<file path="src/rtl/snn_sched_pkg.sv">
// Shared types and default sizing for the neuron tick scheduler.
// Defaults: 256 neurons per core, 64-cycle handshake watchdog.
package snn_sched_pkg;

  typedef enum logic [2:0] {
    IDLE  = 3'd0,
    FETCH = 3'd1,
    CALC  = 3'd2,
    WAIT  = 3'd3,
    DONE  = 3'd4
  } sched_state_t;

  localparam int NUM_NEURONS_DEF = 256;
  localparam int TIMEOUT_CYC_DEF = 64;
  localparam int NEURON_W        = $clog2(NUM_NEURONS_DEF);
  localparam int TIMEOUT_W       = $clog2(TIMEOUT_CYC_DEF + 1);

  // A single-neuron core still needs a 1-bit index port.
  function automatic int idx_width(input int n);
    return (n > 1) ? $clog2(n) : 1;
  endfunction

endpackage

</file>
<file path="src/rtl/neuron_tick_scheduler_spike_collector.sv">
// Working spike register for the tick in flight plus the published vector.
// Commit merges the same-cycle bit write so the last neuron lands in the output.
module spike_collector
  import snn_sched_pkg::*;
#(
  parameter int NUM_NEURONS = NUM_NEURONS_DEF,
  parameter int IDX_W       = idx_width(NUM_NEURONS)
) (
  input  logic                   clk_i,
  input  logic                   rst_i,
  input  logic                   clr_i,
  input  logic                   wr_en_i,
  input  logic [IDX_W-1:0]       wr_idx_i,
  input  logic                   wr_bit_i,
  input  logic                   commit_i,
  output logic [NUM_NEURONS-1:0] spikes_o
);

  logic [NUM_NEURONS-1:0] working_q, working_d;
  logic [NUM_NEURONS-1:0] spikes_q, spikes_d;
  logic [NUM_NEURONS-1:0] merged;

  always_comb begin
    merged = working_q;
    if (wr_en_i) begin
      merged[wr_idx_i] = wr_bit_i;
    end
    working_d = clr_i ? '0 : merged;
    spikes_d  = commit_i ? merged : spikes_q;
  end

  always_ff @(posedge clk_i) begin
    if (rst_i) begin
      working_q <= '0;
      spikes_q  <= '0;
    end else begin
      working_q <= working_d;
      spikes_q  <= spikes_d;
    end
  end

  assign spikes_o = spikes_q;

endmodule

</file>
<file path="src/rtl/neuron_tick_scheduler.sv">
// Walks every neuron of a core once per tick: fetch params, strobe the update, collect the spike.
// Optional handshake watchdog enabled by defining SCHED_TIMEOUT_EN.
module neuron_tick_scheduler
  import snn_sched_pkg::*;
#(
  parameter  int NUM_NEURONS = NUM_NEURONS_DEF,
  parameter  int TIMEOUT_CYC = TIMEOUT_CYC_DEF,
  localparam int NW          = idx_width(NUM_NEURONS)
) (
  input  logic                   wb_clk_i,
  input  logic                   wb_rst_i,
  input  logic                   tick_i,
  output logic [NW-1:0]          neuron_idx_o,
  output logic                   param_req_o,
  input  logic                   param_ack_i,
  output logic                   enable_calc_o,
  input  logic                   calc_done_i,
  input  logic                   spike_i,
  output logic [NUM_NEURONS-1:0] spikes_o,
  output logic                   spikes_valid_o,
  output logic                   busy_o,
  output logic                   overrun_o,
  output logic                   timeout_o
);

  localparam logic [NW-1:0] LAST_IDX = NW'(NUM_NEURONS - 1);

  sched_state_t  state_q, state_d;
  logic [NW-1:0] idx_q, idx_d;
  logic          param_req_q, param_req_d;
  logic          enable_calc_q, enable_calc_d;
  logic          busy_q, busy_d;
  logic          spikes_valid_q, spikes_valid_d;
  logic          overrun_q, overrun_d;
  logic          kill_q, kill_d;

  logic          expire;
  logic          clr_work;
  logic          wr_en;
  logic          wr_bit;
  logic          commit;

  always_comb begin
    state_d   = state_q;
    idx_d     = idx_q;
    overrun_d = overrun_q | (tick_i && (state_q != IDLE));
    kill_d    = kill_q;
    clr_work  = 1'b0;
    wr_en     = 1'b0;
    wr_bit    = 1'b0;
    commit    = 1'b0;

    case (state_q)
      IDLE: begin
        if (tick_i) begin
          state_d  = FETCH;
          idx_d    = '0;
          clr_work = 1'b1;
        end
      end
      FETCH: begin
        if (param_ack_i) begin
          state_d = CALC;
        end else if (expire) begin
          // Parameters never arrived: run the update anyway but drop its spike.
          state_d = CALC;
          kill_d  = 1'b1;
        end
      end
      CALC: begin
        state_d = WAIT;
      end
      WAIT: begin
        if (calc_done_i || expire) begin
          wr_en  = 1'b1;
          wr_bit = calc_done_i && spike_i && !kill_q;
          if (idx_q == LAST_IDX) begin
            state_d = DONE;
            commit  = 1'b1;
          end else begin
            idx_d   = idx_q + 1'b1;
            state_d = FETCH;
          end
        end
      end
      DONE: begin
        state_d = IDLE;
      end
      default: begin
        state_d = IDLE;
      end
    endcase

    if (state_d == FETCH && state_q != FETCH) begin
      kill_d = 1'b0;
    end

    param_req_d    = (state_d == FETCH);
    enable_calc_d  = (state_d == CALC);
    busy_d         = (state_d == FETCH) || (state_d == CALC) || (state_d == WAIT);
    spikes_valid_d = (state_d == DONE);
  end

  always_ff @(posedge wb_clk_i) begin
    if (wb_rst_i) begin
      state_q        <= IDLE;
      idx_q          <= '0;
      param_req_q    <= 1'b0;
      enable_calc_q  <= 1'b0;
      busy_q         <= 1'b0;
      spikes_valid_q <= 1'b0;
      overrun_q      <= 1'b0;
      kill_q         <= 1'b0;
    end else begin
      state_q        <= state_d;
      idx_q          <= idx_d;
      param_req_q    <= param_req_d;
      enable_calc_q  <= enable_calc_d;
      busy_q         <= busy_d;
      spikes_valid_q <= spikes_valid_d;
      overrun_q      <= overrun_d;
      kill_q         <= kill_d;
    end
  end

`ifdef SCHED_TIMEOUT_EN
  localparam int CNT_W = $clog2(TIMEOUT_CYC + 1);

  logic [CNT_W-1:0] cnt_q, cnt_d;
  logic             timeout_q, timeout_d;

  // Counter restarts on every state entry, so each handshake gets a full window.
  assign expire = ((state_q == FETCH) || (state_q == WAIT)) &&
                  (cnt_q == CNT_W'(TIMEOUT_CYC - 1));

  always_comb begin
    cnt_d = '0;
    if ((state_d == state_q) && ((state_q == FETCH) || (state_q == WAIT))) begin
      cnt_d = cnt_q + 1'b1;
    end
    timeout_d = timeout_q |
                (expire && (((state_q == FETCH) && !param_ack_i) ||
                            ((state_q == WAIT) && !calc_done_i)));
  end

  always_ff @(posedge wb_clk_i) begin
    if (wb_rst_i) begin
      cnt_q     <= '0;
      timeout_q <= 1'b0;
    end else begin
      cnt_q     <= cnt_d;
      timeout_q <= timeout_d;
    end
  end

  assign timeout_o = timeout_q;
`else
  assign expire    = 1'b0;
  assign timeout_o = 1'b0;
`endif

  spike_collector #(
    .NUM_NEURONS (NUM_NEURONS),
    .IDX_W       (NW)
  ) u_collector (
    .clk_i    (wb_clk_i),
    .rst_i    (wb_rst_i),
    .clr_i    (clr_work),
    .wr_en_i  (wr_en),
    .wr_idx_i (idx_q),
    .wr_bit_i (wr_bit),
    .commit_i (commit),
    .spikes_o (spikes_o)
  );

  assign neuron_idx_o   = idx_q;
  assign param_req_o    = param_req_q;
  assign enable_calc_o  = enable_calc_q;
  assign busy_o         = busy_q;
  assign spikes_valid_o = spikes_valid_q;
  assign overrun_o      = overrun_q;

endmodule

</file>
<file path="config.mk">
export PLATFORM = asap7
export DESIGN_NAME = neuron_tick_scheduler
export DESIGN_NICKNAME = d
export VERILOG_FILES = /design/src/rtl/snn_sched_pkg.sv /design/src/rtl/neuron_tick_scheduler_spike_collector.sv /design/src/rtl/neuron_tick_scheduler.sv
export SDC_FILE = /design/constraint.sdc
export NUM_CORES = 1
export LEC_CHECK = 0
export BUFFER_PORTS_ARGS = -buffer_cell BUFx2_ASAP7_75t_R
export CAP_MARGIN = 25
export CORE_ASPECT_RATIO = 0.6
export CORE_MARGIN = 1
export CORE_UTILIZATION = 48
export CORNER = WC
export CTS_CLUSTER_SIZE = 12
export DETAILED_ROUTE_END_ITERATION = 8
export GPL_TIMING_DRIVEN = 0
export MAX_ROUTING_LAYER = M5
export PLACE_DENSITY = 0.69
export REMOVE_ABC_BUFFERS = 1
export SYNTH_ARGS = -nofsm -noshare
export SYNTH_HDL_FRONTEND = slang
export SYNTH_SLANG_ARGS = --single-unit
export TNS_END_PERCENT = 10
</file>
<file path="constraint.sdc">
# times in ps, capacitances in fF
create_clock -name wb_clk_i -period 590 [get_ports wb_clk_i]
set_input_delay 29.5 -clock wb_clk_i [delete_from_list [all_inputs] [get_ports wb_clk_i]]
set_output_delay 29.5 -clock wb_clk_i [all_outputs]
set_load 0.5 [all_outputs]
</file>
<file path="asap7_excerpts/config.mk">
# Some lines of asap7/config.mk
# The design's config.mk overrides what is set with ?=.
export DONT_USE_CELLS          = *x1p*_ASAP7* *xp*_ASAP7*
export DONT_USE_CELLS          += SDF* ICG*
export IO_PLACER_H             ?= M4
export IO_PLACER_V             ?= M5
export MIN_ROUTING_LAYER       ?= M2
export MIN_CLK_ROUTING_LAYER   ?= M4
export MAX_ROUTING_LAYER       ?= M7
</file>
<file path="asap7_excerpts/tech.lef">
# Some lines of asap7/lef/asap7_tech_1x_201209.lef
LAYER M2
  TYPE ROUTING ;
  DIRECTION HORIZONTAL ;
  WIDTH 0.018 ;
  PITCH 0.045 0.036 ;
END M2
LAYER M3
  TYPE ROUTING ;
  DIRECTION VERTICAL ;
  PITCH 0.036 ;
  WIDTH 0.018 ;
END M3
LAYER M4
  TYPE ROUTING ;
  DIRECTION HORIZONTAL ;
  PITCH 0.048 ;
  WIDTH 0.024 ;
END M4
LAYER M5
  TYPE ROUTING ;
  DIRECTION VERTICAL ;
  PITCH 0.048 ;
  WIDTH 0.024 ;
END M5
LAYER M6
  TYPE ROUTING ;
  DIRECTION HORIZONTAL ;
  PITCH 0.064 ;
  WIDTH 0.032 ;
END M6
LAYER M7
  TYPE ROUTING ;
  DIRECTION VERTICAL ;
  PITCH 0.064 ;
  WIDTH 0.032 ;
  TYPE ROUTING ;
  DIRECTION VERTICAL ;
END M7
# Some lines of asap7/lef/asap7sc7p5t_28_R_1x_220121a.lef
SITE asap7sc7p5t
  CLASS CORE ;
  SIZE 0.054 BY 0.270 ;
END asap7sc7p5t
</file>
<file path="asap7_excerpts/setRC.tcl">
# Some lines of asap7/setRC.tcl
# Resistance in kohm and capacitance in fF, per um of wire. Final timing uses extracted values instead.
set_layer_rc -layer M2 -resistance 4.62311E-02 -capacitance 1.84542E-01
set_layer_rc -layer M3 -resistance 3.63251E-02 -capacitance 1.53955E-01
set_layer_rc -layer M4 -resistance 2.03083E-02 -capacitance 1.89434E-01
set_layer_rc -layer M5 -resistance 1.93005E-02 -capacitance 1.71593E-01
set_layer_rc -layer M6 -resistance 1.18619E-02 -capacitance 1.76146E-01
set_layer_rc -layer M7 -resistance 1.25311E-02 -capacitance 1.47030E-01
set_wire_rc -signal -resistance 3.23151E-02 -capacitance 1.73323E-01
set_wire_rc -clock -resistance 5.13971E-02 -capacitance 1.44549E-01
</file>
<file path="asap7_excerpts/cells.lib">
/* Parts of the Liberty data used for synthesis and timing (excerpt, values as in the source). It
   holds, for a selection of cell families, the type with the most instances after synthesis of run
   1. It also covers part of the worst setup path after layout of run 1. Delay tables are given for
   some arcs of that path. Where several tables fit an arc's edges, the slowest sets its delay;
   tables that set no delay on this path are left out. Units and nominal conditions, the same in
   each file, are given once. Other cells, attributes and tables are omitted. */
/* asap7/lib/NLDM/asap7sc7p5t_AO_RVT_SS_nldm_211120.lib.gz */
library (asap7sc7p5t_AO_RVT_SS_nldm_211120) {
  delay_model : table_lookup;
  capacitive_load_unit (1,ff);
  leakage_power_unit : "1pW";
  time_unit : "1ps";
  voltage_unit : "1V";
  input_threshold_pct_fall : 50;
  input_threshold_pct_rise : 50;
  nom_temperature : 100;
  nom_voltage : 0.63;
  output_threshold_pct_fall : 50;
  output_threshold_pct_rise : 50;
  slew_lower_threshold_pct_fall : 10;
  slew_lower_threshold_pct_rise : 10;
  slew_upper_threshold_pct_fall : 90;
  slew_upper_threshold_pct_rise : 90;
  operating_conditions (PVT_0P63V_100C) {
    process : 1;
    temperature : 100;
    voltage : 0.63;
  }
  cell (AOI21x1_ASAP7_75t_R) {
    area : 0.11664;
    leakage_power () {
      value : 1808.77;
    }
    pin (Y) {
      direction : output;
      function : "(!A1 * !B) + (!A2 * !B)";
      max_capacitance : 23.04;
    }
    pin (A1) {
      direction : input;
      capacitance : 1.02945;
      rise_capacitance : 1.02081;
      fall_capacitance : 1.02945;
    }
    pin (A2) {
      direction : input;
      capacitance : 0.885352;
      rise_capacitance : 0.885352;
      fall_capacitance : 0.883103;
    }
    pin (B) {
      direction : input;
      capacitance : 1.06635;
      rise_capacitance : 1.06635;
      fall_capacitance : 1.06424;
    }
  }
}
/* asap7/lib/NLDM/asap7sc7p5t_INVBUF_RVT_SS_nldm_220122.lib.gz */
library (asap7sc7p5t_INVBUF_RVT_SS_nldm_211120) {
  cell (BUFx2_ASAP7_75t_R) {
    area : 0.0729;
    leakage_power () {
      value : 1885.9;
    }
    pin (Y) {
      direction : output;
      function : "A";
      max_capacitance : 92.16;
    }
    pin (A) {
      direction : input;
      capacitance : 0.5065;
      rise_capacitance : 0.5065;
      fall_capacitance : 0.506375;
    }
  }
  cell (INVx1_ASAP7_75t_R) {
    area : 0.04374;
    leakage_power () {
      value : 707.158;
    }
    pin (Y) {
      direction : output;
      function : "!A";
      max_capacitance : 46.08;
    }
    pin (A) {
      direction : input;
      capacitance : 0.578766;
      rise_capacitance : 0.578766;
      fall_capacitance : 0.578112;
    }
  }
}
/* asap7/lib/NLDM/asap7sc7p5t_OA_RVT_SS_nldm_211120.lib.gz */
library (asap7sc7p5t_OA_RVT_SS_nldm_211120) {
  lu_table_template (delay_template_7x7_x1) {
    variable_1 : input_net_transition;
    variable_2 : total_output_net_capacitance;
  }
  cell (OA211x2_ASAP7_75t_R) {
    area : 0.11664;
    pin (Y) {
      direction : output;
      function : "(A1 * B * C) + (A2 * B * C)";
      max_capacitance : 92.16;
      timing () {
        related_pin : "B";
        timing_sense : positive_unate;
        timing_type : combinational;
        when : "(A1 * !A2 * C)";
        cell_rise (delay_template_7x7_x1) {
          index_1 ("5, 10, 20, 40, 80, 160, 320");
          index_2 ("1.44, 2.88, 5.76, 11.52, 23.04, 46.08, 92.16");
          values ( \
            "38.8606, 45.3558, 56.3004, 75.8177, 113.157, 187.057, 334.455", \
            "40.259, 46.7814, 57.7156, 77.2451, 114.58, 188.487, 335.882", \
            "42.9015, 49.4173, 60.3467, 79.8734, 117.222, 191.123, 338.524", \
            "48.0849, 54.5806, 65.5004, 85.0264, 122.377, 196.284, 343.685", \
            "56.939, 63.5229, 74.5486, 94.1304, 131.513, 205.408, 352.821", \
            "69.511, 76.3504, 87.5727, 107.378, 145.106, 218.968, 366.325", \
            "85.0829, 92.5913, 104.281, 124.368, 161.913, 236.003, 383.517" \
          );
        }
      }
    }
    pin (A1) {
      direction : input;
      capacitance : 0.452518;
      rise_capacitance : 0.450054;
      fall_capacitance : 0.452518;
    }
    pin (A2) {
      direction : input;
      capacitance : 0.481403;
      rise_capacitance : 0.481403;
      fall_capacitance : 0.480953;
    }
    pin (B) {
      direction : input;
      capacitance : 0.364942;
      rise_capacitance : 0.364942;
      fall_capacitance : 0.359935;
    }
    pin (C) {
      direction : input;
      capacitance : 0.375156;
      rise_capacitance : 0.375156;
      fall_capacitance : 0.368269;
    }
  }
}
/* asap7/lib/NLDM/asap7sc7p5t_SEQ_RVT_SS_nldm_220123.lib */
library (asap7sc7p5t_SEQ_RVT_SS_nldm_220123) {
  cell (DFFHQNx1_ASAP7_75t_R) {
    area : 0.2916;
    leakage_power () {
      value : 3148.24;
    }
    pin (QN) {
      direction : output;
      function : "IQN";
      max_capacitance : 46.08;
    }
    pin (CLK) {
      direction : input;
      capacitance : 0.446638;
      rise_capacitance : 0.446567;
      fall_capacitance : 0.446638;
    }
    pin (D) {
      direction : input;
      capacitance : 0.524726;
      rise_capacitance : 0.524726;
      fall_capacitance : 0.518657;
    }
    ff (IQN,IQNN) {
      clocked_on : "CLK";
      next_state : "!D";
    }
  }
}
/* asap7/lib/NLDM/asap7sc7p5t_SIMPLE_RVT_SS_nldm_211120.lib.gz */
library (asap7sc7p5t_SIMPLE_RVT_SS_nldm_211120) {
  lu_table_template (delay_template_7x7_x1) {
    variable_1 : input_net_transition;
    variable_2 : total_output_net_capacitance;
  }
  cell (NAND2x1_ASAP7_75t_R) {
    area : 0.08748;
    pin (Y) {
      direction : output;
      function : "(!A) + (!B)";
      max_capacitance : 46.08;
      timing () {
        related_pin : "B";
        timing_sense : negative_unate;
        timing_type : combinational;
        cell_rise (delay_template_7x7_x1) {
          index_1 ("5, 10, 20, 40, 80, 160, 320");
          index_2 ("0.72, 1.44, 2.88, 5.76, 11.52, 23.04, 46.08");
          values ( \
            "12.3744, 17.2705, 26.6898, 45.2205, 82.0822, 155.694, 302.851", \
            "13.9611, 18.9133, 28.3629, 46.9443, 83.8282, 157.491, 304.64", \
            "17.548, 22.3197, 31.8669, 50.5575, 87.4359, 161.049, 308.168", \
            "23.1055, 29.3877, 39.2225, 57.8283, 94.6082, 168.332, 315.63", \
            "30.7731, 39.3122, 52.6255, 72.7843, 109.539, 182.741, 330.503", \
            "41.2719, 53.0757, 71.5333, 99.1841, 140.36, 213.306, 360.3", \
            "56.4957, 71.9807, 96.7436, 134.789, 192.036, 275.345, 422.132" \
          );
        }
      }
    }
    pin (A) {
      direction : input;
      capacitance : 0.924899;
      rise_capacitance : 0.924899;
      fall_capacitance : 0.89242;
    }
    pin (B) {
      direction : input;
      capacitance : 0.924444;
      rise_capacitance : 0.924352;
      fall_capacitance : 0.924444;
    }
  }
  cell (OR4x1_ASAP7_75t_R) {
    area : 0.10206;
    pin (Y) {
      direction : output;
      function : "(A) + (B) + (C) + (D)";
      max_capacitance : 46.08;
      timing () {
        related_pin : "B";
        timing_sense : positive_unate;
        timing_type : combinational;
        cell_fall (delay_template_7x7_x1) {
          index_1 ("5, 10, 20, 40, 80, 160, 320");
          index_2 ("0.72, 1.44, 2.88, 5.76, 11.52, 23.04, 46.08");
          values ( \
            "53.5933, 59.8954, 70.001, 86.7188, 116.28, 172.637, 284.142", \
            "54.46, 60.7786, 70.8689, 87.5914, 117.189, 173.514, 285.011", \
            "56.2461, 62.5703, 72.6589, 89.3761, 118.943, 175.312, 286.807", \
            "60.2463, 66.5584, 76.6712, 93.4106, 122.963, 179.326, 290.829", \
            "68.0551, 74.5163, 84.7357, 101.497, 131.176, 187.468, 298.966", \
            "79.5323, 86.1476, 96.8014, 114.194, 144.554, 201.183, 312.567", \
            "98.5122, 105.698, 116.668, 134.674, 165.344, 222.549, 334.694" \
          );
        }
      }
    }
    pin (A) {
      direction : input;
      capacitance : 0.553988;
      rise_capacitance : 0.553988;
      fall_capacitance : 0.55117;
    }
    pin (B) {
      direction : input;
      capacitance : 0.50988;
      rise_capacitance : 0.503481;
      fall_capacitance : 0.50988;
    }
    pin (C) {
      direction : input;
      capacitance : 0.505853;
      rise_capacitance : 0.497947;
      fall_capacitance : 0.505853;
    }
    pin (D) {
      direction : input;
      capacitance : 0.524946;
      rise_capacitance : 0.515291;
      fall_capacitance : 0.524946;
    }
  }
}
</file>
-- Word-level counts from Yosys, hierarchy flattened
Index checks and enable logic that the tools add are counted.
- word-level logic and storage cells: 56
- register bits: 528
- output and inout port bits: 270
- bitwise logic cells: 1
- order comparisons: 2
- add/subtract/negate cells: 1
- equality and inequality tests: 11
- mux-type cells: 22
- reductions and logical operators: 10
- operator list (cell ; count):
    $bwmux 256 ; 1
    $mux 256 ; 1
    $mux 8 ; 3
    $pmux 8 s2 ; 1
    $eq 3x2->1 const B ; 4
    $mux 3 ; 4
    $pmux 3 s4 ; 1
    $mux 1 ; 10
    $lt 8x9->1 const B ; 1
    $add 8x1->8 const B ; 1
    $demux 1 s8 ; 1
    $eq 8x8->1 const B ; 1
    $ge 8x1->1 const B ; 1
    $eq 3x1->1 const B ; 2
    $ne 2x2->1 const B ; 3
    $reduce_and 4->1 ; 1
    $eq 3x3->1 const B ; 1
    $logic_and 1x1->1 ; 3
    $logic_not 3->1 ; 1
    $reduce_bool 3->1 ; 1
    $logic_or 1x1->1 ; 2
    $reduce_bool 2->1 ; 1
    $reduce_or 2->1 ; 1
    $or 1x1->1 ; 1

-- Logic depth before layout (Yosys ltp)
Gate-level depths: netlist of run 1.
- word-level depth: 7
- mapped depth: 10
- gate-level depth less buffers: 5

-- Modules after synthesis
From an unflattened synthesis of run 1, not the netlist that was laid out.
- cells, all modules: 2489
- area total of the unflattened synthesis: 367.052 µm²
- modules (own cells, without submodules) (module ; area each (µm²) ; cells each ; seq. area each (µm²) ; times used):
    spike_collector ; 353.346 ; 2378 ; 149.299 ; 1
    neuron_tick_scheduler ; 13.705 ; 111 ; 4.374 ; 1

-- Least setup slack after synthesis of run 1
Ideal clock, no wire load.
- kind: register to register
- start: register state_q[1]
- end: register u_collector.spikes_q[202], in the netlist u_collector.spikes_o[202]
- cell stages (with the launch flop): 10
- clock period less this slack: 472.8 ps
- buffers on the path: 5
- library setup time: 27.6 ps
- arrival time: 445.2 ps
- setup slack: 117.2 ps
- data required time: 562.4 ps
- cells stage by stage: DFFHQNx1 -> BUFx3 -> OR4x1 -> OR4x1 -> BUFx6f -> BUFx6f -> BUFx6f -> NAND2x1 -> OA211x2 -> BUFx2
- longest elaborated chain between the ends: 4
- elaborated cells on any way between the ends: 6
- classes of those cells: eq/ne: 1; mux: 5
- ends and longest elaborated chain (item ; line ; source):
    from (decl) ; neuron_tick_scheduler.sv:28 ; sched_state_t state_q, state_d;
    from (signal assigned) ; neuron_tick_scheduler.sv:115 ; state_q <= state_d;
    $eq 3x2->1 (*) ; neuron_tick_scheduler.sv:53 ; case (state_q)
    $mux 1 ; neuron_tick_scheduler.sv:53 ;
    $bwmux 256 ; neuron_tick_scheduler_spike_collector.sv:26 ; merged[wr_idx_i] = wr_bit_i;
    $mux 256 ; neuron_tick_scheduler_spike_collector.sv:25 ; if (wr_en_i) begin
    to (signal assigned) ; neuron_tick_scheduler_spike_collector.sv:38 ; spikes_q <= spikes_d;
    to (decl) ; neuron_tick_scheduler_spike_collector.sv:20 ; logic [NUM_NEURONS-1:0] spikes_q, spikes_d;
Mark *: on every way between the ends. The rest lies on a longest branch, timed or not.
A chain may end at the register's enable or synchronous reset.

-- Final worst setup path of run 1
- start: register state_q[0]
- end: register u_collector.spikes_q[9], in the netlist u_collector.spikes_o[9]
The elaborated chain is that of the path after synthesis.

-- Use of the excerpt's cells after synthesis of run 1
- cells by type (library cell ; count ; total area (µm²)):
    DFFHQNx1 ; 526 ; 153.382
    INVx1 ; 284 ; 12.422
    AOI21x1 ; 267 ; 31.143
    BUFx2 ; 245 ; 17.860
    NAND2x1 ; 224 ; 19.596
    OA211x2 ; 219 ; 25.544
    OR4x1 ; 17 ; 1.735
    types not in the excerpt (24) ; 929 ; 89.740
    all cells ; 2711 ; 351.422

-- Slew, load and delay along the final worst setup path of run 1
Extracted parasitics: loads include the wires, and delays are computed at the effective capacitance, not at the whole load.
- kind: register to register
- clock arrival at the launching flip-flop: 142.1 ps
- arcs (library cell ; arc ; edges ; input wire delay (ps) ; input slew (ps) ; output load (fF) ; arc delay (ps)):
    DFFHQNx1 ; CLK to QN ; rise to fall ; 0.0 ; 17.7 ; 4.84 ; 107.5
    OR4x1 ; B to Y ; fall to fall ; 0.7 ; 77.1 ; 1.70 ; 75.7
    OR4x2 ; A to Y ; fall to fall ; 0.2 ; 34.0 ; 3.75 ; 80.0
    BUFx6f ; A to Y ; fall to fall ; 0.3 ; 41.2 ; 14.00 ; 44.2
    BUFx10 ; A to Y ; fall to fall ; 0.8 ; 35.2 ; 14.71 ; 48.2
    BUFx12f ; A to Y ; fall to fall ; 2.7 ; 30.4 ; 17.86 ; 37.0
    BUFx12f ; A to Y ; fall to fall ; 3.2 ; 28.6 ; 17.03 ; 35.9
    BUFx12 ; A to Y ; fall to fall ; 3.6 ; 28.1 ; 17.14 ; 49.3
    NAND2x1 ; B to Y ; fall to rise ; 5.6 ; 35.6 ; 0.52 ; 20.2
    OA211x2 ; B to Y ; rise to rise ; 0.0 ; 25.7 ; 0.65 ; 40.8
- arrival time: 698.1 ps
- data required time: 703.4 ps
- setup slack: 5.3 ps

==> metrics.md, run 1 <==
| Metric | Value |
|---|---|
| Status | completed |
| Drt via density | between 7 and 8 |
| Die W | ~37 µm |
| Diodes inserted | 0 |
| Critical path cell sequence | OR4x1 -> OR4x2 -> BUFx6f -> BUFx10 -> BUFx12f -> BUFx12f -> BUFx12 -> NAND2x1 -> OA211x2 |
| Max cap viols | 0 |
| Fill cell count | ~3,500 |
| Worst setup SP type | flop |
| Placed inst area | between 300 and 400 µm² |
| Core Region | ~730 µm² |
| CP max stage delay | roughly 110 ps |
| Clock tree buffer depth | 3 |
| Synth cell count leaders | DFFHQNx1, INVx1, AOI21x1 |
| First-pass GRT wire length | 11,580 µm |
| Area grow syn2layout | 7.206% |
| Total Power | approximately 0.0017 W |
| Most Frequent Cell on Critical Path | BUFx12f |
| Cts bufs inserted | approximately 50 |
| Pint | 0.001303 W |
| Hold_ws | between 10 and 15 ps |
| Final wirelength | 7574 µm |
| Crit path time final | about 580 ps |
| RSZ-0062 raised after global routing | true |
| Number of port buffers | between 200 and 300 |
| Register bit total from synthesis | 526 |
| Cell variety after synth | 31 |
| Cells after synthesis | between 2,000 and 3,000 |
| FMAX | between 1.5 and 2 GHz |
| Sw power | 0.0003437 W |
| Clock-pin slew on the worst setup and hold paths | about 18 ps |
| Worst skew pair latency | 142 ps |
| R2R Setup Slk | roughly 5.3 ps |
| Ys async rst share | 0 |
| Synth top area share | 0.4365 |
| CTS root buffer | BUFx8 |
| Worst endpoint required time | between 700 and 800 ps |
| Layout cell share with drive strength beyond 1 | 0.4201 |
| Die Ht | between 20 and 25 µm |
| Crit-path max FO | 22 |
| Sequential power share | 0.509 |
| RePlAce Congestion | around 0.6 |
| Avg Cell Area, Syn | 0.1296 µm² |
| Leading area contributor after synthesis | DFFHQNx1 |
| Vias in the first global route | 21,052 |
| Top cells by area, synth | DFFHQNx1, AOI21x1, OA211x2, OA21x2, NAND2x1 |
| Worst Hold Class | input port to flop |
| Gr usage total | 0.1374 |
| Fin nets | between 2,000 and 3,000 |
| Post-synthesis sequential area ratio | 0.4365 |
| Tcrit/Tclk final | 0.9911 |
| Largest net degree at the start of global routing | 60 |
| Setup-failing EPs final | 0 |
| Maximum VDD drop | between 2 and 2.5 mV |
| Clock Sink Count | between 500 and 600 |
| Routed WL per cell | approximately 2.6 µm |
| Slew Viols, Final | 0 |
| Critical-path top delay cell | DFFHQNx1 |
| Max-slew headroom | 0.1330 |
| I/O pin total | ~280 |
| Overflow after GRT | 0 |
| Final core utilization | 0.5195 |
| Leak | 5991 nW |
| Initial DRC count | 381 |
| Combinational share of power | 0.037 |
| Power share of the clock group | 0.454 |
| Hold Fails Final Rpt | 0 |
| Setup Skew | about 14 ps |
| Antenna viol nets, final | 0 |
| Vias | ~23,000 |
| Setup Crit Path Kind | flop to flop |
| First-pass iteration count of the detailed router | 4 |
| Finished Cell Area | between 300 and 400 µm² |
| Crit end category | flop |
| Initial core utilization | 0.4846 |
| Cell area after synthesis | between 300 and 400 µm² |
| Post-DP HPWL | ~5200 µm |
| Worst-margin pin slew | 277.4 ps |
| YS warnings | 1 |
| TritonCTS clock tree | built |
| CP arrival | 698 ps |
| # DRC | 0 |
| Switching share of power | 0.2079 |
| DIE AREA | 847.9 µm² |
| Main synth FF type | DFFHQNx1 |
| CTS HTree Levels | 2 |
| # rows | 77 |
| PD cells | around 4400 nW/µm² |
| Count leader, synth | DFFHQNx1 |
==> state kept, by name (all words and copies together), names as in the netlist <==
name / flops
u_collector.working_q: 255
busy_o: 1
enable_calc_o: 1
neuron_idx_o: 8
param_req_o: 1
u_collector.spikes_o: 256
state_q: 3
overrun_o: 1
==> power groups by stage <==
stage	registers [W]	clock network, W	logic [W]
floorplan	0.000865	0	0.0000279
global placement	0.000866	0	0.0000423
detailed placement	0.000866	0	0.0000570
CTS	0.000841	0.000757	0.0000598
global route	0.000840	0.000785	0.0000644
finish	0.000841	0.000750	0.0000617
==> worst paths after layout <==
check | start | endpoint | depth (start not counted)
setup / recovery | state_q[0] | u_collector.spikes_o[9] | 9
hold / removal | spike_i | u_collector.working_q[133] | 5
hold reg to reg | u_collector.working_q[16] | u_collector.spikes_o[16] | 2
setup reg to reg | state_q[0] | u_collector.spikes_o[9] | 9
==> metal layers <==
metal | up-vias | global-route usage | routed length (µm)
M6 | 0 | - | 0
M2 | 12434 | 0.2694 | 3287
M1 | 8728 | - | -
M7 | - | - | 0
M5 | 0 | 0.01962 | 203
M3 | 1254 | 0.2025 | 3463
M4 | 282 | 0.02448 | 619
==> cells in the final DEF (no fill, tap or decap), drive strengths merged, types with 2 or more instances in the layout <==
master  count
OR3         2
NAND3       9
AND3      116
AND2      203
OR4        17
AND4       22
AOI21     267
BUF       456
OAI22      10
NAND2     224
AO31        2
OR5         2
INV       288
OR2        30
OA21      206
AO21      107
AND5        6
NOR2        9
AO32        4
OAI21       3
DFFHQN    526
OA211     219
==> cell type report <==
type	count	area [µm²]	share of cell area
Inverter	287	12.66	0.03359
Multi-Input combinational cell	1459	148.1	0.3930
Timing Repair Buffer	404	40.96	0.1087
Clock inverter	1	0.1458	0.0003870
Sequential cell	526	153.5	0.4075
Tie cell	1	0.04374	0.0001161
Clock buffer	52	15.75	0.04180
Tap cell	193	5.628	0.01494
==> cell families (layout without fill, tap and decap cells) <==
group | after synthesis | count (layout) | share of synthesized area
AO/OA/AOI/OAI | 819 | 819 | 0.2561
buffers and inverters | 725 | 744 | 0.1433
AND/OR/NAND/NOR | 640 | 640 | 0.1640
flip-flops | 526 | 526 | 0.4365
other | 1 | 1 | 0.0001245
==> critical path, delay by kind of cell (launching register included) <==
kind	cells	cell delay, ps
flip-flops	1	108
AO/OA/AOI/OAI	1	41
buffers and inverters	5	215
AND/OR/NAND/NOR	3	176
==> through the flow <==
stage	cells	setup slack (ps)	setup TNS [ps]
CTS	2905	-21.50	-678.4
global placement	2740	-2739	-910724
finish	2923	5.257	0
detailed placement	2826	-133.9	-14583
floorplan	2273	-2121	-637894
global route	2923	-6.875	-14.86
==> what timing repair did <==
item	CTS	global route
pin swaps	2	3
gates resized for setup	17	14
hold buffers	6	3
endpoints found under the hold margin	39	8
setup buffers	20	13
setup endpoints to repair	342	146
Note: power is estimated with default switching activity, not from simulation.
==> run 2, diff against run 1 <==
--- a/config.mk
+++ b/config.mk
@@ -14,8 +14,8 @@
 export CTS_CLUSTER_SIZE = 12
 export DETAILED_ROUTE_END_ITERATION = 8
 export GPL_TIMING_DRIVEN = 0
-export MAX_ROUTING_LAYER = M5
 export PLACE_DENSITY = 0.69
+export RECOVER_POWER = 100
 export REMOVE_ABC_BUFFERS = 1
 export SYNTH_ARGS = -nofsm -noshare
 export SYNTH_HDL_FRONTEND = slang
==> run 2 against run 1 <==
Sequential share of layout area hardly changed. First-iteration DRC count decreased by 0.79%. Wire length is 0.16% higher. Die area unchanged. Clock skew up 0.36 ps. Clock power hardly changed. Via count is 1.3% higher. Combinational power is essentially flat. Core utilization hardly changed. Non-clock buffer count stayed put. Fmax down 0.26%. Critical path type unchanged. Largest cell class unchanged. Largest power group unchanged. Highest routed layer is now M6.
==> metrics.md, run 2 (synthesized netlist as in run 1, its figures left out) <==
| Metric | Value |
|---|---|
| Die Ht | 22.96 µm (unchanged) |
| M2 WL | 3240 µm (-1.4%) |
| RSZ-0062 raised after global routing | true |
| Antenna viol nets, final | 0 (unchanged) |
| Commonest non-fill, non-tap cells in the layout | DFFHQNx1, BUFx2, INVx1, AOI21x1, NAND2x1 |
| PD cells | 4388 nW/µm² (about the same) |
| Setup Crit Path Kind | flop to flop |
| Core Region | 725.2 µm² (unchanged) |
| Vias in the first global route | 21,051 (-0.0048%) |
| Drt via density | 7.865 (+1.3%) |
| TNS Setup | 0 ps (unchanged) |
| # DRC | 0 (unchanged) |
| CTS HTree Levels | 2 (unchanged) |
| Crit-path max FO | 23 (+4.5%) |
| Critical-path top delay cell | DFFHQNx2 |
| Post-placement cell count | 2,826 (unchanged) |
| Commonest non-fill, non-tap cell in the layout | DFFHQNx1 |
| Worst-margin pin slew | 281.7 ps (+4.254 ps) |
| Worst endpoint required time | 704 ps (about the same) |
| First-pass iteration count of the detailed router | 4 (unchanged) |
| Setup Skew | 14.09 ps (+0.3587 ps) |
| CP arrival | 700 ps (+2 ps) |
| CP bufs+invs | 5 (unchanged) |
| Leak | 5988 nW (about the same) |
| Cts bufs inserted | 49 (unchanged) |
| Fill cell count | 3,545 (unchanged) |
| Worst skew pair latency | 143 ps (about the same) |
| FMAX | 1.706 GHz (-0.26%) |
| CP top delay family | buffers and inverters |
| Area grow syn2layout | 7.182% (about the same) |
| Layout cell share with drive strength beyond 1 | 0.4201 (unchanged) |
| Finished Cell Area | 376.7 µm² (about the same) |
| Max reg flops | 256 (unchanged) |
| CP max stage delay | 110 ps (+3 ps) |
| Die W | 36.93 µm (unchanged) |
| Initial core utilization | 0.4846 (unchanged) |
| Worst Hold Class | input port to flop |
| Final core utilization | 0.5194 (about the same) |
| TritonCTS clock tree | built |
| Routed WL per cell | 2.595 µm (+0.16%) |
| Vias | 22,990 (+1.3%) |
| Final wirelength | 7586 µm (+0.16%) |
| # rows | 77 (unchanged) |
| Initial DRC count | 378 (-0.79%) |
| Clock tree buffer depth | 3 (unchanged) |
| M3 wire len | 3484 µm (+0.61%) |
| Diodes inserted | 0 (unchanged) |
| Crit path time final | 586.3 ps (+1.551 ps) |
| Placed inst area | 356.4 µm² (unchanged) |
| DIE AREA | 847.9 µm² (unchanged) |
| Most Frequent Cell on Critical Path | BUFx16f |
| RePlAce Congestion | 0.5493 (-7.7%) |
| Non-Filler Instances | 2,923 (unchanged) |
| First-pass GRT wire length | 11,580 µm (about the same) |
| I/O pin total | 276 (unchanged) |
| Max-slew headroom | 0.1197 (-0.01329) |
| CTS root buffer | BUFx8 |
| Maximum VDD drop | 2.183 mV (+0.40%) |
| Largest net degree at the start of global routing | 60 (unchanged) |
| Setup-failing EPs final | 0 (unchanged) |
| Hold Fails Final Rpt | 0 (unchanged) |
| Crit end category | flop |
| Number of port buffers | 274 (unchanged) |
| Fin nets | 2,734 (unchanged) |
| Clock Sink Count | 526 (unchanged) |
| Worst setup SP type | flop |
| Post-DP HPWL | 5231 µm (unchanged) |
| DR WL M4 | 663 µm (+7.1%) |
| Slew Viols, Final | 0 (unchanged) |
| Clock-pin slew on the worst setup and hold paths | 20 ps (+2 ps) |
| Critical path cell sequence | OR4x1 -> OR4x2 -> BUFx12 -> BUFx16f -> BUFx16f -> BUFx10 -> BUFx12f -> NAND2x1 -> OA211x2 |
| Gr usage total | 0.1055 (-0.03194) |
| Status | completed |
| Overflow after GRT | 0 (unchanged) |
| Tcrit/Tclk final | 0.9937 (+0.002629) |
| Max cap viols | 0 (unchanged) |
==> run 2: changes by cell type in the layout (fill, tap and decap cells not counted) <==
cell,before,now
BUFx12,9,10
BUFx16f,55,54
==> run 2: final timing paths <==
| kind | startpoint | end | slack [ps] | cells after the start |
|---|---|---|---|---|
| hold reg to reg | u_collector.working_q[39] | u_collector.spikes_o[39] | 86 | 2 |
| setup / recovery | state_q[1] | u_collector.spikes_o[152] | 4 | 9 |
| setup reg to reg | state_q[1] | u_collector.spikes_o[152] | 4 | 9 |
| hold / removal | tick_i | u_collector.working_q[86] | 9 | 5 |
==> run 2: what timing repair did <==
item / 4_1_cts / 5_1_grt
endpoints found under the hold margin: 39 / 8
endpoints found under the setup margin: 341 / 146
hold buffers: 6 / 3
setup buffers: 20 / 13
gates resized for setup: 17 / 13
pin swaps: 2 / 3
==> run 2: where the power goes <==
| group | switching [W] | total (W) | leakage, nW | internal (W) |
|---|---|---|---|---|
| combinational | 0.0000372 | 0.0000617 | 4320 | 0.0000202 |
| sequential | 0.00000101 | 0.000841 | 1320 | 0.000839 |
| clock | 0.000305 | 0.000750 | 347 | 0.000444 |
| total | 0.000343 | 0.00165 | 5990 | 0.00130 |
==> run 2: tightest hold or removal path: cells and delay by family <==
| family | cells | cell delay, ps |
|---|---|---|
| compound gates | 2 | 64 |
| buf+inv | 3 | 78 |
==> run 2: through the flow <==
step           hold WS (ps)  setup slack [ps]  total power, W
3_5_place_dp          97.05            -133.7       0.0009227
3_3_place_gp          96.24             -2738       0.0009079
6_report              9.180             3.706        0.001653
4_1_cts              0.6703            -21.41        0.001658
2_1_floorplan         23.74             -2121       0.0008931
5_1_grt               2.074            -6.341        0.001689
==> run 2: layer usage <==
| metal | GRT usage | part of all wire | vias to the layer above |
|---|---|---|---|
| M5 | 0.01867 | 0.026 | 4 |
| M7 | 0 | 0 | - |
| M4 | 0.02606 | 0.087 | 285 |
| M3 | 0.2031 | 0.46 | 1337 |
| M1 | - | - | 8728 |
| M6 | 0 | 0.00013 | 0 |
| M2 | 0.2681 | 0.43 | 12636 |
==> run 2: layout make-up <==
type	instances	area, µm²	share of cell area
Sequential cell	526	153.5	0.4076
Multi-Input combinational cell	1459	148.1	0.3931
Timing Repair Buffer	404	40.87	0.1085
Clock buffer	52	15.75	0.04181
Inverter	287	12.66	0.03360
Tap cell	193	5.628	0.01494
Clock inverter	1	0.1458	0.0003871
Tie cell	1	0.04374	0.0001161
==> run 3, diff against run 2 <==
==> constraint.sdc (replaced) <==
# times in ps, capacitances in fF
create_clock -name wb_clk_i -period 640 [get_ports wb_clk_i]
set_input_delay 32 -clock wb_clk_i [delete_from_list [all_inputs] [get_ports wb_clk_i]]
set_output_delay 32 -clock wb_clk_i [all_outputs]
set_load 0.5 [all_outputs]
==> run 3 against run 2 <==
Fmax fell by 7.5%. Count of clock-buffer cells in the layout did not move. Worst setup slack improved by 2.3 ps. Sequential share of layout area rose by 0.43 points. Design area fell by 1.0%. Die area did not move.
==> metrics.md, run 3 (synthesized netlist as in run 1, its figures left out) <==
| Metric | Value |
|---|---|
| Status | completed |
| CTS root buffer | BUFx8 |
| Leak | 5846 nW (-2.4%) |
| Vias in the first global route | 20,972 (-0.38%) |
| Sequential power share | 0.510 (about the same) |
| Core Region | 725.2 µm² (unchanged) |
| Cts bufs inserted | 49 (unchanged) |
| Min-Delay Startpoint | spike_i |
| RSZ-0062 raised after global routing | true |
| Worst endpoint required time | 753 ps (+49 ps) |
| DIE AREA | 847.9 µm² (unchanged) |
| PD cells | 4084 nW/µm² (-6.9%) |
| Max cap viols | 0 (unchanged) |
| Worst-margin pin slew | 276.3 ps (-5.430 ps) |
| R2R Setup Slk | 6 ps (+2 ps) |
| Hold path cells | 5 (unchanged) |
| Pint | 0.001200 W (-8.0%) |
| Setup Crit Path Kind | flop to flop |
| Fin nets | 2,710 (-0.88%) |
| Drt via density | 7.871 (about the same) |
| Setup Skew | 13.70 ps (-0.3967 ps) |
| Switching share of power | 0.2082 (+0.0003595) |
| Worst skew pair latency | 142 ps (about the same) |
| Slew Viols, Final | 0 (unchanged) |
| RePlAce Congestion | 0.5493 (unchanged) |
| TritonCTS clock tree | built |
| Largest net degree at the start of global routing | 60 (unchanged) |
| Max-slew headroom | 0.1367 (+0.01697) |
| Power share of the clock group | 0.455 (about the same) |
| Commonest non-fill, non-tap cell in the layout | DFFHQNx1 |
| Total Power | 0.001522 W (-7.9%) |
| Number of port buffers | 274 (unchanged) |
| Gr usage total | 0.1050 (-0.0004735) |
| Final wirelength | 7545 µm (-0.54%) |
| # rows | 77 (unchanged) |
| Crit end category | flop |
| Initial DRC count | 452 (+20%) |
| Post-DP HPWL | 5231 µm (unchanged) |
| Worst setup SP type | flop |
| Maximum VDD drop | 2.005 mV (-8.2%) |
| RR Startpoint | state_q[0] |
| Clock-pin slew on the worst setup and hold paths | 18 ps (-2 ps) |
| CP arrival | 747 ps (+47 ps) |
| Commonest non-fill, non-tap cells in the layout | DFFHQNx1, BUFx2, INVx1, AOI21x1, NAND2x1 |
| Worst Hold Class | input port to flop |
| Clock tree buffer depth | 3 (unchanged) |
| Area grow syn2layout | 6.070% |
| Antenna viol nets, final | 0 (unchanged) |
| Overflow after GRT | 0 (unchanged) |
| Hold Fails Final Rpt | 0 (unchanged) |
| Crit path time final | 633.9 ps (+47.66 ps) |
| Setup-failing EPs final | 0 (unchanged) |
| TNS Setup | 0 ps (unchanged) |
| Worst r2r dst | u_collector.working_q[14] |
| Combinational share of power | 0.036 (about the same) |
| First-pass GRT wire length | 11,530 µm (-0.43%) |
| WHS Endpoint | u_collector.working_q[133] |
| Fill cell count | 3,560 (+0.42%) |
| Diodes inserted | 0 (unchanged) |
| Die Ht | 22.96 µm (unchanged) |
| FMAX | 1.577 GHz (-7.5%) |
| R2R cell count | 5 (-4) |
| Layout cell share with drive strength beyond 1 | 0.4106 (-0.009577) |
| Sw power | 0.0003169 W (-7.7%) |
| # DRC | 0 (unchanged) |
| Vias | 22,817 (-0.75%) |
| Clock Sink Count | 526 (unchanged) |
| Routed WL per cell | 2.603 µm (+0.28%) |
| Initial core utilization | 0.4846 (unchanged) |
| Max reg flops | 256 (unchanged) |
| CTS HTree Levels | 2 (unchanged) |
| Tcrit/Tclk final | 0.9905 (-0.003172) |
| First-pass iteration count of the detailed router | 4 (unchanged) |
| Die W | 36.93 µm (unchanged) |
| I/O pin total | 276 (unchanged) |
| Crit-path max FO | 29 (+26%) |
==> run 3: cell types whose count changed in the layout (fill, tap and decap cells not counted), sizes merged <==
cell / before / now
BUF: 456 / 432
==> run 3: critical path, stage by stage, from the launching register on <==
cell,delay (ps)
DFFHQNx2,119
INVx2,49
AND4x1,151
AND2x2,145
AND2x2,68
OA21x2,33
==> run 3: layout make-up <==
type                       instances  area (µm²)  area share
tie                                1     0.04374   0.0001173
clock inverter                     1      0.1458   0.0003911
tap                              193       5.628     0.01510
clock buffer                      52       15.75     0.04224
multi-input combinational       1459       147.7      0.3962
inverter                         287       12.63     0.03387
sequential                       526       153.5      0.4118
timing repair buffer             380       37.37      0.1003
==> run 3: worst max-delay path by stage <==
stage,start,to,slack (ps)
after detailed placement,neuron_idx_o[0],u_collector.spikes_o[152],-84
after global routing,state_q[0],u_collector.working_q[14],-2
after global placement,neuron_idx_o[0],u_collector.spikes_o[122],-2688
after CTS,state_q[1],u_collector.spikes_o[221],4
after floorplan,neuron_idx_o[1],u_collector.spikes_o[113],-2071
final,state_q[0],u_collector.working_q[14],6
==> run 3: timing repair <==
| item | 4_1_cts | 5_1_grt |
|---|---|---|
| setup buffers | 3 | 3 |
| pin swaps | 1 | 1 |
| setup endpoints to repair | 120 | 83 |
| hold buffers | 6 | 2 |
| cloned | 0 | 0 |
| hold endpoints to repair | 24 | 6 |
| gates resized for setup | 6 | 7 |
==> run 3: through the flow <==
step                hold WS (ps)  utilization  setup WS (ps)  area (µm²)  cells
CTS                        3.170       0.5144          3.885       373.1   2888
global placement           96.24       0.4678          -2688       339.2   2740
detailed placement         97.05       0.4914         -83.66       356.4   2826
global route               4.584       0.5140         -2.135       372.8   2899
floorplan                  26.24            -          -2071       313.6   2273
finish                     12.80       0.5140          6.051       372.8   2899
==> run 3: power groups by stage <==
stage          logic (W)  clock network, W  registers (W)
6_report       0.0000542          0.000692       0.000776
5_1_grt        0.0000567          0.000723       0.000775
4_1_cts        0.0000544          0.000698       0.000776
3_5_place_dp   0.0000529                 0       0.000798
3_3_place_gp   0.0000393                 0       0.000798
2_1_floorplan  0.0000260                 0       0.000798
==> run 3: layer usage <==
metal / GRT usage / routed length [µm] / vias up
M7: 0 / 0 / -
M6: 0 / 3 / 0
M5: 0.01867 / 192 / 2
M4: 0.02619 / 620 / 267
M3: 0.2016 / 3458 / 1277
M2: 0.2673 / 3270 / 12591
M1: - / - / 8680
